$ cat src/rtl/dct_row_butterfly_pkg.sv
// -----------------------------------------------------------------------------
// dct_row_butterfly_pkg
// Shared types and constants for the stage-1 row butterfly of the 8x8 DCT.
//   PKG_DATA_W / PKG_LEVEL : default sample width and level-shift offset
//   BFLY_PAIRS             : butterfly pairs per 8-sample row
//   bfly_t / row_bfly_t    : one pair result / all four pair results of a row
//   bfly_state_e           : control states of the pair sequencer
//   ARRIVAL_ORDER          : column index of each sample in arrival order
// -----------------------------------------------------------------------------
package dct_row_butterfly_pkg;

    localparam int PKG_DATA_W = 8;
    localparam int PKG_LEVEL  = 128;
    localparam int BFLY_PAIRS = 4;
    localparam int ROW_LEN    = 2 * BFLY_PAIRS;

    typedef struct packed {
        logic signed [PKG_DATA_W:0] sum;
        logic signed [PKG_DATA_W:0] diff;
    } bfly_t;

    typedef bfly_t row_bfly_t [BFLY_PAIRS];

    typedef enum logic {
        WAIT_A = 1'b0,   // expecting x_k (even arrival slot)
        WAIT_B = 1'b1    // expecting x_(7-k) (odd arrival slot)
    } bfly_state_e;

    // Samples of a row arrive as x0,x7,x1,x6,x2,x5,x3,x4.
    localparam int ARRIVAL_ORDER [ROW_LEN] = '{0, 7, 1, 6, 2, 5, 3, 4};

endpackage

$ cat src/rtl/dct_row_butterfly_pair_bfly.sv
// -----------------------------------------------------------------------------
// pair_bfly
// Combinational level shift plus add/subtract for one butterfly pair.
// Time-shared across the four pairs of a row by the parent.
//   i_sample : raw unsigned sample (the second sample of a pair when used)
//   i_held   : level-shifted first sample of the pair, x_k
//   o_xs     : level-shifted i_sample
//   o_sum    : x_k + x_(7-k)
//   o_diff   : x_k - x_(7-k)
// -----------------------------------------------------------------------------
module pair_bfly #(
    parameter int DATA_W = 8,
    parameter int LEVEL  = 128
) (
    input  logic [DATA_W-1:0]    i_sample,
    input  logic signed [DATA_W:0] i_held,
    output logic signed [DATA_W:0] o_xs,
    output logic signed [DATA_W:0] o_sum,
    output logic signed [DATA_W:0] o_diff
);

    localparam logic signed [DATA_W:0] LEVEL_S = LEVEL[DATA_W:0];

    // Both operands lie in -LEVEL..LEVEL-1, so DATA_W+1 bits hold the full
    // sum/difference range without any saturation.
    assign o_xs   = $signed({1'b0, i_sample}) - LEVEL_S;
    assign o_sum  = i_held + o_xs;
    assign o_diff = i_held - o_xs;

endmodule

$ cat src/rtl/dct_row_butterfly.sv
// -----------------------------------------------------------------------------
// dct_row_butterfly
// Collects one 8-sample row arriving in butterfly pair order, level-shifts
// each sample, forms s_k = x_k + x_(7-k) and d_k = x_k - x_(7-k) and presents
// the whole row in parallel with a one-cycle out_valid pulse.
//   clk, rst_n : clock, asynchronous active-low reset
//   flush      : synchronous clear of counters, hold and working registers
//   in_valid   : sample strobe (no backpressure)
//   in_data    : unsigned sample
//   out_valid  : one-cycle pulse, row result valid
//   out_sum    : s_k in slot k, bits [k*(DATA_W+1) +: DATA_W+1]
//   out_diff   : d_k in slot k, same packing as out_sum
//   out_row    : row index of the result within the 8x8 block
//   out_last   : high with out_valid for row 7
// -----------------------------------------------------------------------------
module dct_row_butterfly
    import dct_row_butterfly_pkg::*;
#(
    // The working registers use bfly_t, so DATA_W must match PKG_DATA_W.
    parameter int DATA_W = PKG_DATA_W,
    parameter int LEVEL  = PKG_LEVEL
) (
    input  logic                               clk,
    input  logic                               rst_n,
    input  logic                               flush,
    input  logic                               in_valid,
    input  logic [DATA_W-1:0]                  in_data,
    output logic                               out_valid,
    output logic [BFLY_PAIRS*(DATA_W+1)-1:0]   out_sum,
    output logic [BFLY_PAIRS*(DATA_W+1)-1:0]   out_diff,
    output logic [2:0]                         out_row,
    output logic                               out_last
);

    localparam int W = DATA_W + 1;

    bfly_state_e           r_state;
    bfly_state_e           w_state_nxt;
    logic [2:0]            r_smp_cnt;
    logic [2:0]            r_row_cnt;
    logic signed [DATA_W:0] r_hold;
    row_bfly_t             r_work;
    logic                  w_accept;
    logic                  w_row_done;
    logic [1:0]            w_pair_idx;
    logic signed [DATA_W:0] w_xs;
    logic signed [DATA_W:0] w_sum;
    logic signed [DATA_W:0] w_diff;

    logic                          r_out_valid;
    logic [BFLY_PAIRS*W-1:0]       r_out_sum;
    logic [BFLY_PAIRS*W-1:0]       r_out_diff;
    logic [2:0]                    r_out_row;
    logic                          r_out_last;

    // flush wins over a coincident sample, which is dropped.
    assign w_accept   = in_valid && !flush;
    assign w_pair_idx = r_smp_cnt[2:1];

    pair_bfly #(
        .DATA_W (DATA_W),
        .LEVEL  (LEVEL)
    ) u_pair_bfly (
        .i_sample (in_data),
        .i_held   (r_hold),
        .o_xs     (w_xs),
        .o_sum    (w_sum),
        .o_diff   (w_diff)
    );

    // NOTE: every signal written here gets a default first, so no path can
    // leave it unassigned and infer a latch.
    always_comb begin
        w_state_nxt = r_state;
        w_row_done  = 1'b0;
        if (flush) begin
            w_state_nxt = WAIT_A;
        end else if (in_valid) begin
            case (r_state)
                WAIT_A: w_state_nxt = WAIT_B;
                WAIT_B: begin
                    w_state_nxt = WAIT_A;
                    w_row_done  = (r_smp_cnt == 3'd7);
                end
                default: w_state_nxt = WAIT_A;
            endcase
        end
    end

    // NOTE: sequential state uses non-blocking assignments so every flop
    // samples pre-edge values regardless of statement order.
    always_ff @(posedge clk or negedge rst_n) begin
        if (!rst_n) begin
            r_state <= WAIT_A;
        end else begin
            r_state <= w_state_nxt;
        end
    end

    // Counters, hold register and working slots.
    always_ff @(posedge clk or negedge rst_n) begin
        if (!rst_n) begin
            r_smp_cnt <= '0;
            r_row_cnt <= '0;
            r_hold    <= '0;
            for (int k = 0; k < BFLY_PAIRS; k++) r_work[k] <= '0;
        end else if (flush) begin
            r_smp_cnt <= '0;
            r_row_cnt <= '0;
            r_hold    <= '0;
            for (int k = 0; k < BFLY_PAIRS; k++) r_work[k] <= '0;
        end else if (w_accept) begin
            r_smp_cnt <= r_smp_cnt + 3'd1;
            if (r_state == WAIT_A) begin
                r_hold <= w_xs;
            end else begin
                r_work[w_pair_idx] <= '{sum: w_sum, diff: w_diff};
            end
            if (w_row_done) r_row_cnt <= r_row_cnt + 3'd1;
        end
    end

    // Output registers: loaded only on row completion, held otherwise.
    // Pair 3 is taken straight from the butterfly since its slot is only
    // written on this same edge.
    always_ff @(posedge clk or negedge rst_n) begin
        if (!rst_n) begin
            r_out_valid <= 1'b0;
            r_out_sum   <= '0;
            r_out_diff  <= '0;
            r_out_row   <= '0;
            r_out_last  <= 1'b0;
        end else begin
            r_out_valid <= w_row_done;
            if (w_row_done) begin
                for (int k = 0; k < BFLY_PAIRS - 1; k++) begin
                    r_out_sum[k*W +: W]  <= r_work[k].sum;
                    r_out_diff[k*W +: W] <= r_work[k].diff;
                end
                r_out_sum[(BFLY_PAIRS-1)*W +: W]  <= w_sum;
                r_out_diff[(BFLY_PAIRS-1)*W +: W] <= w_diff;
                r_out_row  <= r_row_cnt;
                r_out_last <= (r_row_cnt == 3'd7);
            end
        end
    end

    assign out_valid = r_out_valid;
    assign out_sum   = r_out_sum;
    assign out_diff  = r_out_diff;
    assign out_row   = r_out_row;
    assign out_last  = r_out_last;

endmodule

$ cat config.mk
export PLATFORM = ihp-sg13g2
export DESIGN_NAME = dct_row_butterfly
export DESIGN_NICKNAME = d
export VERILOG_FILES = /design/src/rtl/dct_row_butterfly_pkg.sv /design/src/rtl/dct_row_butterfly_pair_bfly.sv /design/src/rtl/dct_row_butterfly.sv
export SDC_FILE = /design/constraint.sdc
export NUM_CORES = 1
export LEC_CHECK = 0
export ABC_CLOCK_PERIOD_IN_PS = 2800
export BUFFER_PORTS_ARGS = -buffer_cell sg13g2_buf_2
export CAP_MARGIN = 10
export CORE_UTILIZATION = 25
export CTS_CLUSTER_SIZE = 8
export DETAILED_ROUTE_END_ITERATION = 16
export PLACE_DENSITY = 0.4
export SLEW_MARGIN = 10
export SYNTH_ARGS = -nofsm -noshare
export SYNTH_HDL_FRONTEND = slang
export SYNTH_HIERARCHICAL = 1
export SYNTH_SLANG_ARGS = --single-unit
export TNS_END_PERCENT = 50
$ cat constraint.sdc
create_clock -name clk -period 2.8 [get_ports clk]
set_input_delay 0.28 -clock clk [delete_from_list [all_inputs] [get_ports clk]]
set_output_delay 0.28 -clock clk [all_outputs]
set_load 0.005 [all_outputs]
### After elaboration in Yosys (flattened, before gate mapping)

Cells that the tools add are included.

| cells by class | value |
|---|---|
| $add $sub $neg | 5 |
| $lt $le $gt $ge | 2 |
| equal/unequal tests | 3 |
| multiplexer cells | 20 |
| bitwise gates (word level) | 2 |
| reduce and logical (&&, ||, !) cells | 10 |

Operators by type and width:

| cell | number |
|---|---|
| 72-bit two-way mux | 3 |
| 72-bit bitwise mux | 1 |
| 18-bit demux with 2-bit select | 1 |
| 9-bit two-way mux | 3 |
| 18-bit two-way mux | 1 |
| 3-bit two-way mux | 5 |
| 9-bit adder | 1 |
| 8-bit by 8-bit subtractor with 9-bit output, second input constant | 1 |
| 9-bit subtractor | 1 |
| 2-bit nonzero test | 4 |
| 3-bit by 1-bit adder with 3-bit output, second input constant | 2 |
| 3-bit equality test, second input constant | 2 |
| 2-bit AND reduction | 3 |
| 1-bit two-way mux | 5 |
| 3-bit greater-or-equal comparator, second input constant | 1 |
| 3-bit by 1-bit < comparator with 1-bit output, second input constant | 1 |
| 2-bit NOT with 3-bit output | 1 |
| 1-bit logical AND | 2 |
| 2-bit != test, second input constant | 1 |
| 1-bit case mux with 2 select lines | 1 |
| 1-bit logical NOT | 1 |
| 1-bit NOT | 1 |

| word-level totals | value |
|---|---|
| register bits after elaboration | 165 |
| input port bits | 12 |
| output and inout port bits | 77 |
| word-level logic and storage cells | 59 |

### Depth between registers and ports, before layout

Gate-level depths: netlist of the first run.

| logic depth | value |
|---|---|
| depth after elaboration | 9 |
| depth in mapped cells | 9 |
| mapped depth without buffers | 8 |

### Hierarchy

The synthesis of the first run kept the hierarchy.

By module, submodules not included:

| module | times used | cells each | area an instance (µm²) | seq. area each (µm²) |
|---|---|---|---|---|
| dct_row_butterfly | 1 | 466 | 11425.3 | 7201.4 |
| pair_bfly | 1 | 118 | 1172.0 | 0.0 |

### Least setup slack after synthesis of the first run

No wires, ideal clock.

| timing path | value |
|---|---|
| path type | input to register |
| from | in in_data[0] |
| to | reg r_work[35] (netlist bit) |
| setup time | 0.118 ns |
| data arrival time | 1.369 ns |
| data required time | 2.682 ns |
| slack | 1.313 ns |
| stages on the path | 8 |
| buffers on the path | 0 |
| cells stage by stage | a21o_1 a221oi_1 o21ai_1 or3_1 a22oi_1 xor2_1 nor2b_1 mux2_1 |

| between the ends | value |
|---|---|
| cells in the longest elaborated chain, start to end | 6 |

RTL lines:

| element | RTL line | source |
|---|---|---|
| from (decl) | dct_row_butterfly.sv:27 | `input logic [DATA_W-1:0] in_data,` |
| 8-bit by 8-bit subtractor with 9-bit output | dct_row_butterfly_pair_bfly.sv:26 | `assign o_xs = $signed({1'b0, i_sample}) - LEVEL_S;` |
| 9-bit adder | dct_row_butterfly_pair_bfly.sv:27 | `assign o_sum = i_held + o_xs;` |
| via w_sum[8] | dct_row_butterfly.sv:47 | `logic signed [DATA_W:0] w_sum;` |
| 72-bit bitwise mux | dct_row_butterfly.sv:117 | `r_work[w_pair_idx] <= '{sum: w_sum, diff: w_diff};` |
| 72-bit two-way mux | dct_row_butterfly.sv:114 | `if (r_state == WAIT_A) begin` |
| 72-bit two-way mux | dct_row_butterfly.sv:112 | `end else if (w_accept) begin` |
| 72-bit two-way mux | dct_row_butterfly.sv:107 | `end else if (flush) begin` |
| to (signal, indexed assignment) | dct_row_butterfly.sv:117 |  |
| to (decl) | dct_row_butterfly.sv:42 | `row_bfly_t r_work;` |

The timed path passes the listed nets, and every way through them passes these cells. The select of a mux whose other input is x is not followed.
A chain may end at the register's enable or synchronous reset.

### Worst setup path after layout of the first run

| timing path | value |
|---|---|
| from | reg r_hold[0] |
| to | reg r_work[35] (netlist bit) |

| between the ends | value |
|---|---|
| cells in the longest elaborated chain, start to end | 5 |

RTL lines:

| element | RTL line | source |
|---|---|---|
| from (decl) | dct_row_butterfly.sv:41 | `logic signed [DATA_W:0] r_hold;` |
| from (signal assigned) | dct_row_butterfly.sv:115 | `r_hold <= w_xs;` |
| 9-bit adder | dct_row_butterfly_pair_bfly.sv:27 |  |
| via w_sum[8] | dct_row_butterfly.sv:47 |  |
| 72-bit bitwise mux | dct_row_butterfly.sv:117 |  |
| 72-bit two-way mux | dct_row_butterfly.sv:114 |  |
| 72-bit two-way mux | dct_row_butterfly.sv:112 |  |
| 72-bit two-way mux | dct_row_butterfly.sv:107 |  |

The timed path passes the listed nets, and every way through them passes these cells. The select of a mux whose other input is x is not followed.

==> results.sh, run 1 <==
export IMPL_ys_seq_elements=147
export IMPL_whs_endpoint="r_hold[1]"
export IMPL_port_buffers=88
export IMPL_slew_headroom=0.709
export IMPL_cts_buffers=49
export IMPL_synth_cell_type_count=33
export IMPL_viasPerCell=6.24
export IMPL_worst_path_largest_cell_delay_ns=0.25
export IMPL_hold_start="in_data[1]"
export IMPL_place_detailed_hpwl_mm=19.6
export IMPL_grt_usage=0.0520
export IMPL_skew_ns=0.0133
export IMPL_ir_drop_mv=7.40
export IMPL_ys_seq_area_frac=0.572
export IMPL_clock_sinks=147
export IMPL_nets=755
export IMPL_drc_errors=0
export IMPL_cpMaxStageDelayCell="a221oi_1"
export IMPL_grt_pass1_vias=5171
export IMPL_worstMarginPinSlew_ns=0.729
export IMPL_final_hold_violation_count=0
export IMPL_htreeDepth=5
export IMPL_cp_start_kind="register"
export IMPL_top_layer="Metal4"
export IMPL_cts_root_buf="buf_8"
export IMPL_worst_r2r_setup_slack_ns=1.04
export IMPL_taps=0
export IMPL_metal2_length_mm=13.9
export IMPL_drive_gt1_frac=0.203
export IMPL_p_per_area_nw_per_um2=380
export IMPL_drt_wl_total_mm=26.2
export IMPL_rsz0062_at_grt="no"
export IMPL_clkTransAtPathRegs_ns=0.03
export IMPL_fillers=3265
export IMPL_firstDrtPassIters=4
export IMPL_syn_mean_instance_area_um2=21.6
export IMPL_placed_cell_area_um2=13200
export IMPL_gp_congestion=0.484
export IMPL_clk_latency_ns=0.37
export IMPL_fmax_mhz=569
export IMPL_route_vias_total=4703
export IMPL_antenna_left=0
export IMPL_antennaDiodeCount=0
export IMPL_cp_required_ns=3.05
export IMPL_max_cap_violations=0
export IMPL_die_area_um2=67300
export IMPL_cp_end_kind="register"
export IMPL_chipWidth_um=259
export IMPL_final_area_um2=14800
export IMPL_cts_buffer_depth=3
export IMPL_power_leakage_nw=2300
export IMPL_hp_class="primary input to register"
export IMPL_r2r_cells=8
export IMPL_die_h_um=259
export IMPL_post_route_min_period_ns=1.76
export IMPL_regArea_um2=7200
export IMPL_drv_fanout=1
export IMPL_routedWlPerCell_um=34.7
export IMPL_worstPathMaxFanout=6
export IMPL_crit_arrival_ns=2.01
export IMPL_syn_to_final_growth_pct=17.2
export IMPL_path_buf_inv=0
export IMPL_critical_path_cell_chain="a21o_1 -> a221oi_1 -> o21ai_1 -> or3_1 -> a22oi_1 -> xor2_1 -> nor2b_1 -> mux2_1"
export IMPL_tns_ns=0
export IMPL_critPathTopFamily="compound AO/OA/AOI/OAI gates"
export IMPL_start_util=0.252
export IMPL_syn_num_nets=596
export IMPL_multi_input_area_um2=4650
export IMPL_num_rows=59
export IMPL_min_path_cells=3
export IMPL_antenna_found_initial=0
export IMPL_wl_metal3_mm=12.2
export IMPL_ctsHoldBuffers=0
export IMPL_violations="fanout limit"
export IMPL_drt_iter0_markers=180
export IMPL_synth_warnings=4
export IMPL_synthesis_instances=584
export IMPL_grt_pass1_wl_mm=39.3
export IMPL_cts_post_setup_buffers_inserted=0
export IMPL_cts_tree="done"
export IMPL_synth_area_um2=12600
export IMPL_core_um2=50000
export IMPL_critical_path_class="register to register"
export IMPL_r2r_start="r_hold[0]"
export IMPL_timing_rr_end="r_work[35]"
export IMPL_finalCritPeriodShare=0.628
export IMPL_slew_violations=0
export IMPL_grt_overflow=0
export IMPL_grt_max_degree=17
export IMPL_wl_metal4_um=111
export IMPL_io_pins=89
export IMPL_status="finished, violations left"
export IMPL_setup_violations=0
export IMPL_ctsResizeCount=0
-- sequential cells by signal, indices dropped and copies added (netlist names), 3 cells and up --
register   flops
r_smp_cnt      3
out_sum       36
r_hold         9
r_row_cnt      3
out_row        3
out_diff      36
r_work        54
-- worst register-to-register path, stage delays in order (launching register included) --
cell      delay (ns)
dfrbpq_1        0.21
a21o_1          0.15
a221oi_1        0.25
o21ai_1         0.25
or3_1           0.19
a22oi_1         0.11
xor2_1          0.21
nor2b_1         0.15
mux2_1          0.11
-- cell usage in the layout, fill, tap and decap left out, types with 5 or more instances in the layout --
cell type / netlist / routed
a21o_1: 5 / 5
a21oi_1: 36 / 36
buf_1: 23 / 65
buf_16: 4 / 16
buf_2: 6 / 91
buf_8: 10 / 33
dfrbpq_1: 147 / 147
inv_1: 6 / 19
mux2_1: 105 / 105
mux2_2: 8 / 8
nand2_1: 31 / 31
nand2b_1: 14 / 14
nand3_1: 23 / 23
nor2_1: 20 / 20
nor2b_1: 60 / 60
o21ai_1: 28 / 28
xnor2_1: 12 / 12
xor2_1: 10 / 10
-- Yosys cell counts --
master,number,area (µm²)
a21oi_1,36,327
nand3b_1,2,25.4
nand3_1,23,209
and2_1,3,27.2
a21oi_2,1,14.5
nand2b_1,14,127
buf_1,23,167
and3_1,3,38.1
nor2b_1,60,544
buf_4,5,72.6
buf_8,10,236
nor3_2,1,16.3
a21o_1,5,63.5
dfrbpq_1,147,7200
mux2_1,105,1910
nor4_2,1,21.8
nor4_1,1,10.9
nand2_1,31,225
or3_2,2,29.0
buf_16,4,181
nor3_1,4,36.3
a22oi_1,4,43.4
nor2_1,20,145
inv_1,6,32.7
nand4_1,1,10.9
mux2_2,8,160
buf_2,6,54.4
xnor2_1,12,174
or3_1,3,38.1
or2_1,2,18.1
o21ai_1,28,254
a221oi_1,3,43.5
xor2_1,10,145
-- layer usage --
| layer | track usage | up-vias |
|---|---|---|
| Metal1 | - | 2456 |
| Metal2 | 0.125 | 2214 |
| Metal3 | 0.0867 | 33 |
| Metal4 | 0 | 0 |
| Metal5 | 0 | - |
-- kinds of logic (layout without fill, tap and decap cells) --
logic type | Yosys count | count (layout) | share of synthesized area
compound gates | 77 | 77 | 0.0592
xor+xnor | 22 | 22 | 0.0253
buf+inv | 54 | 224 | 0.0591
flops | 147 | 147 | 0.572
mux | 113 | 113 | 0.164
simple gates | 171 | 171 | 0.121
-- per-stage QoR --
step           total power, W   util  setup WS [ns]  hold WS (ns)  cells
2_1_floorplan         0.00306      -           1.31         0.285    584
3_3_place_gp          0.00317  0.264          0.971         0.288    692
3_5_place_dp          0.00317  0.264          0.938         0.300    692
4_1_cts               0.00564  0.295           1.02        0.0961    754
5_1_grt               0.00577  0.295          0.855        0.0687    754
6_report              0.00561  0.295           1.04         0.108    754
-- worst max path at each step --
stage / to / slack (ns) / start / cells past startpoint
2_1_floorplan: r_work[35] / 1.31 / in_data[0] / 8
3_3_place_gp: r_work[26] / 0.97 / in_data[0] / 9
3_5_place_dp: r_work[33] / 0.94 / in_data[0] / 9
4_1_cts: out_sum[34] / 1.02 / r_smp_cnt[2] / 5
5_1_grt: out_sum[5] / 0.86 / r_smp_cnt[2] / 5
6_report: r_work[35] / 1.04 / r_hold[0] / 8
-- final cells by class --
| cell class | instances | area share |
|---|---|---|
| clock buffer | 49 | 0.102 |
| clock inverter | 13 | 0.00479 |
| inverter | 6 | 0.00221 |
| multi-input combinational | 383 | 0.315 |
| sequential | 147 | 0.488 |
| timing repair buffer | 156 | 0.0879 |
-- power breakdown --
part | internal (W) | switching, W
Clock | 0.00171 | 0.000752
Combinational | 0.0000793 | 0.000172
Sequential | 0.00288 | 0.0000166
Power figures use the tool's default switching activity.
==> run 2: changes to the inputs <==
- ABC_CLOCK_PERIOD_IN_PS: 2800 -> 1500
- PLACE_DENSITY: 0.4 -> 0.42
- clock period: 2.8 -> 1.5 ns (I/O delays scaled with it)
==> run 2 against run 1 <==
Net effect:
- the flow still finishes with violations (fanout limit)
- die area is the same
- power is 88% higher
- critical path depth grew 2
- clock skew is 0.013 ns higher
- first-iteration DRC count up 7.8%
- hold slack got worse by 0.089 ns
- critical endpoint is now r_work[26]
- combinational power rose by 120%
- worst setup slack got worse by 1.0 ns
- sequential share of layout area down 2.1 points
==> results.sh, run 2 (synthesis gave the netlist of run 1 again) <==
export IMPL_antenna_found_initial=0
export IMPL_finalCritPeriodShare=0.993
export IMPL_cp_start_kind="register"
export IMPL_clkTransAtPathRegs_ns=0.03
export IMPL_power_leakage_nw=2260
export IMPL_cts_buffers=49
export IMPL_grt_overflow=0
export IMPL_cpMaxStageDelayCell="dfrbpq_2"
export IMPL_dp_cells=727
export IMPL_final_hold_violation_count=0
export IMPL_critical_path_class="register to register"
export IMPL_gp_congestion=0.478
export IMPL_post_route_min_period_ns=1.49
export IMPL_antennaDiodeCount=0
export IMPL_cp_end_kind="register"
export IMPL_nets=808
export IMPL_layout_common_cells="dfrbpq_1, buf_2, mux2_1, buf_1, nor2b_1"
export IMPL_tns_ns=0
export IMPL_worstPathMaxFanout=7
export IMPL_fin_total_pwr_w=0.0105
export IMPL_p_int_w=0.00879
export IMPL_worst_path_largest_cell_delay_ns=0.19
export IMPL_grt_busiest_layer="Metal2"
export IMPL_die_area_um2=67300
export IMPL_drc_errors=0
export IMPL_cts_buffer_depth=3
export IMPL_firstDrtPassIters=4
export IMPL_slew_violations=0
export IMPL_grt_pass1_vias=5386
export IMPL_skew_ns=0.0259
export IMPL_clock_sinks=147
export IMPL_slew_headroom=0.831
export IMPL_ir_drop_mv=13.0
export IMPL_routedWlPerCell_um=32.7
export IMPL_violations="fanout limit"
export IMPL_num_rows=59
export IMPL_clockPowerShare=0.434
export IMPL_setup_violations=0
export IMPL_switching_share=0.166
export IMPL_use_metal3=0.0893
export IMPL_drt_wl_total_mm=26.4
export IMPL_drive_gt1_frac=0.242
export IMPL_worstMarginPinSlew_ns=0.425
export IMPL_path_buf_inv=2
export IMPL_route_vias_total=4872
export IMPL_rsz0062_at_grt="yes"
export IMPL_io_pins=89
export IMPL_p_per_area_nw_per_um2=683
export IMPL_final_area_um2=15400
export IMPL_drt_iter0_markers=194
export IMPL_power_frac_seq=0.512
export IMPL_place_ws_ns=-0.0395
export IMPL_syn_to_final_growth_pct=22.4
export IMPL_cpMostUsedCell="buf_1"
export IMPL_cp_required_ns=1.76
export IMPL_drv_fanout=1
export IMPL_largest_reg_flops=54
export IMPL_hp_class="primary input to register"
export IMPL_cts_tree="done"
export IMPL_clk_latency_ns=0.38
export IMPL_viasPerCell=6.04
export IMPL_taps=0
export IMPL_top_register="r_work"
export IMPL_postLayoutSetupSlackWorst_ns=0.0102
export IMPL_stdcell_count=807
export IMPL_chipWidth_um=259
export IMPL_start_util=0.252
export IMPL_cts_root_buf="buf_8"
export IMPL_port_buffers=88
export IMPL_comb_power_share=0.054
export IMPL_place_detailed_hpwl_mm=19.8
export IMPL_fmax_mhz=671
export IMPL_layout_commonest_cell="dfrbpq_1"
export IMPL_htreeDepth=5
export IMPL_core_um2=50000
export IMPL_crit_arrival_ns=1.75
export IMPL_die_h_um=259
export IMPL_antenna_left=0
export IMPL_placed_cell_area_um2=13600
export IMPL_max_cap_violations=0
export IMPL_p_sw_w=0.00175
export IMPL_grt_util_metal2=0.123
export IMPL_grt_pass1_wl_mm=40.0
export IMPL_grtUsagemetal4=0
export IMPL_status="finished, violations left"
export IMPL_grt_usage=0.0524
export IMPL_critical_path_cell_chain="buf_1 -> buf_1 -> nor2b_1 -> o21ai_1 -> a21oi_2 -> or3_1 -> a22oi_1 -> xor2_1 -> nor2b_2 -> mux2_1"
export IMPL_critPathTopFamily="compound AO/OA/AOI/OAI gates"
export IMPL_grt_max_degree=17
## run 2: cell count changes in the layout (fill, tap and decap cells not counted), moves of 2 or more
cell,before,now
buf_1,65,81
buf_2,91,112
buf_4,0,3
buf_8,33,40
dfrbpq_1,147,145
dfrbpq_2,0,2
dlygate4sd3_1,0,6
nor2b_1,60,55
nor2b_2,0,5
nor3_1,4,2
nor3_2,1,3
## run 2: metrics by stage
| step | hold slack (ns) | utilization |
|---|---|---|
| floorplan | 0.247 | - |
| global placement | 0.304 | 0.271 |
| detailed placement | 0.303 | 0.271 |
| CTS | 0.00135 | 0.305 |
| global route | 0.0453 | 0.308 |
| finish | 0.0197 | 0.308 |
## run 2: worst min-delay path, delay by kind of cell
family | cells | cell delay [ns]
compound gates | 1 | 0.05
buf+inv | 1 | 0.09
simple gates | 1 | 0.04
## run 2: final timing paths
check	cells after the start	from	slack (ns)	end
worst max-delay path	10	r_hold[0]	0.01	r_work[26]
worst min-delay path	3	in_data[6]	0.02	r_hold[6]
worst max register to register	10	r_hold[0]	0.01	r_work[26]
worst min register to register	1	r_work[32]	0.31	out_sum[23]
max in group asynchronous	3	rst_n	0.95	r_hold[3]
min in group asynchronous	1	rst_n	0.05	out_valid
## run 2: cell type report
cell class              instances  area, µm²
flip-flops and latches        147       7200
clock buffers                  49       1500
inverters                       6       32.7
clock inverters                13       70.8
repair buffers                209       1910
multi-input cells             383       4700
fillers                      3273      34600
## run 2: power groups by stage
| stage | registers, W | logic (W) | clock network [W] |
|---|---|---|---|
| floorplan | 0.00544 | 0.000282 | 0 |
| global placement | 0.00544 | 0.000507 | 0 |
| detailed placement | 0.00544 | 0.000516 | 0 |
| CTS | 0.00540 | 0.000529 | 0.00464 |
| global route | 0.00540 | 0.000629 | 0.00485 |
| finish | 0.00540 | 0.000565 | 0.00458 |
## run 2: routing by layer
metal,routed length (µm),share of wire
Metal4,516,0.020
Metal3,12300,0.47
Metal2,13600,0.51
Metal5,0,0
## run 2: what timing repair did
action | CTS | global route
hold buffers | 5 | 1
hold endpoints to repair | 5 | 1
pin swaps | 4 | 14
resized for setup | 2 | 17
endpoints found under the setup margin | 3 | 31
setup buffers | 5 | 8
==> run 3: changes to the inputs <==
- ABC_CLOCK_PERIOD_IN_PS: 1500 -> 1700
- PLACE_DENSITY: 0.42 -> 0.4
- clock period: 1.5 -> 1.7 ns (I/O delays scaled with it)
==> run 3 against run 2 <==
Net effect:
- the run still ends with fanout limit unresolved
- final cell count fell by 3.0%
- sequential share of layout area rose by 1.0 points
- global-route usage fell by 0.052 points
- wire length fell by 1.9%
- design area fell by 2.2%
==> results.sh, run 3 (synthesis gave the netlist of run 1 again) <==
export IMPL_cp_end_kind="register"
export IMPL_grt_pass1_vias=5236
export IMPL_num_rows=59
export IMPL_antenna_left=0
export IMPL_firstDrtPassIters=4
export IMPL_status="finished, violations left"
export IMPL_place_detailed_hpwl_mm=19.7
export IMPL_drive_gt1_frac=0.213
export IMPL_worst_path_largest_cell_delay_ns=0.36
export IMPL_fin_util=0.302
export IMPL_critPathLaunch="in_data[0]"
export IMPL_worstPathMaxFanout=7
export IMPL_cp_start_kind="primary input"
export IMPL_worst_r2r_setup_slack_ns=0.21
export IMPL_dp_cells=713
export IMPL_layout_commonest_cell="dfrbpq_1"
export IMPL_taps=0
export IMPL_io_pins=89
export IMPL_core_um2=50000
export IMPL_routedWlPerCell_um=33.0
export IMPL_slew_headroom=0.854
export IMPL_cts_buffers=49
export IMPL_tns_ns=0
export IMPL_regArea_um2=7200
export IMPL_critPathTopFamily="buffers and inverters"
export IMPL_nets=784
export IMPL_syn_to_final_growth_pct=19.7
export IMPL_layout_common_cells="dfrbpq_1, mux2_1, buf_2, buf_1, nor2b_1"
export IMPL_drt_iter0_markers=207
export IMPL_setup_violations=0
export IMPL_drt_wl_total_mm=25.9
export IMPL_grt_overflow=0
export IMPL_drc_errors=0
export IMPL_cts_tree="done"
export IMPL_die_area_um2=67300
export IMPL_cpMaxStageDelayCell="dlygate4sd3_1"
export IMPL_critical_path_cell_chain="dlygate4sd3_1 -> buf_2 -> nor2b_1 -> o21ai_1 -> a21oi_2 -> or3_1 -> a22oi_1 -> xor2_1 -> nor2b_1 -> mux2_1"
export IMPL_path_buf_inv=2
export IMPL_violations="fanout limit"
export IMPL_top_register="r_work"
export IMPL_largest_reg_flops=54
export IMPL_cts_root_buf="buf_8"
export IMPL_placed_cell_area_um2=13400
export IMPL_drv_fanout=1
export IMPL_cpMostUsedCell="nor2b_1"
export IMPL_antenna_found_initial=0
export IMPL_cts_buffer_depth=3
export IMPL_grt_max_degree=17
export IMPL_clk_latency_ns=0.38
export IMPL_finalCritPeriodShare=0.901
export IMPL_final_area_um2=15100
export IMPL_gp_congestion=0.487
export IMPL_hp_class="primary input to register"
export IMPL_grt_pass1_wl_mm=39.5
export IMPL_htreeDepth=5
export IMPL_ir_drop_mv=5.10
export IMPL_stdcell_count=783
export IMPL_start_util=0.252
export IMPL_hold_slack_ns=0.0340
export IMPL_multi_input_area_um2=4650
export IMPL_clock_sinks=147
export IMPL_viasPerCell=6.15
export IMPL_r2r_start="r_hold[0]"
export IMPL_clkTransAtPathRegs_ns=0.03
export IMPL_rsz0062_at_grt="no"
export IMPL_antennaDiodeCount=0
export IMPL_critical_path_class="primary input to register"
export IMPL_route_vias_total=4812
export IMPL_crit_arrival_ns=1.78
export IMPL_hold_start="in_data[4]"
export IMPL_fmax_mhz=653
export IMPL_fillers=3299
export IMPL_grt_usage=0.0518
export IMPL_power_leakage_nw=2270
export IMPL_slew_violations=0
export IMPL_cp_required_ns=1.95
export IMPL_final_hold_violation_count=0
export IMPL_skew_ns=0.0188
export IMPL_port_buffers=88
export IMPL_max_cap_violations=0
export IMPL_worstMarginPinSlew_ns=0.367
export IMPL_post_route_min_period_ns=1.53
export IMPL_chipWidth_um=259
export IMPL_die_h_um=259
export IMPL_p_per_area_nw_per_um2=612
==> run 3: cell types whose count changed in the layout (fill, tap and decap cells not counted), moves of 2 or more <==
cell,change
nor2b_1,+5
dlygate4sd3_1,-2
buf_1,-4
nor3_2,-2
nor3_1,+2
buf_2,-13
buf_8,-4
nor2b_2,-5
==> run 3: power breakdown <==
part	total, W	internal [W]	switching, W
logic	0.000425	0.000153	0.000272
clock network	0.00405	0.00281	0.00123
registers	0.00477	0.00474	0.0000277
==> run 3: repair_timing <==
action,4_1_cts,5_1_grt
hold buffers,2,2
resized for setup,0,2
endpoints found under the hold margin,2,2
setup buffers,0,4
endpoints found under the setup margin,0,8
==> run 3: area by class of cell <==
class	count	share of cell area
Clock buffer	49	0.0997
Clock inverter	13	0.00469
Inverter	6	0.00217
Multi-Input combinational cell	383	0.308
Sequential cell	147	0.478
Timing Repair Buffer	185	0.108
==> run 3: stage by stage <==
stage	power, W	setup WS (ns)
final	0.00924	0.168
after global routing	0.00954	0.0247
after CTS	0.00930	0.103
after detailed placement	0.00523	0.0887
after global placement	0.00522	0.119
after floorplan	0.00504	0.269
==> run 3: final timing paths <==
| check | end | depth (start not counted) |
|---|---|---|
| worst max-delay path | r_work[26] | 10 |
| worst min-delay path | r_hold[4] | 3 |
| worst max register to register | r_work[35] | 10 |
| worst min register to register | out_sum[23] | 1 |
| max in group asynchronous | r_work[39] | 4 |
| min in group asynchronous | out_sum[4] | 1 |
==> run 3: tightest hold or removal path, stage by stage <==
cell     delay, ns
buf_2         0.09
nand2_1       0.04
a21oi_1       0.05
==> run 3: metal layers <==
| layer | vias up | global-route usage | wire length [µm] |
|---|---|---|---|
| Metal1 | 2515 | - | - |
| Metal2 | 2233 | 0.123 | 13600 |
| Metal3 | 64 | 0.0876 | 12000 |
| Metal4 | 0 | 0 | 247 |
| Metal5 | - | 0 | 0 |
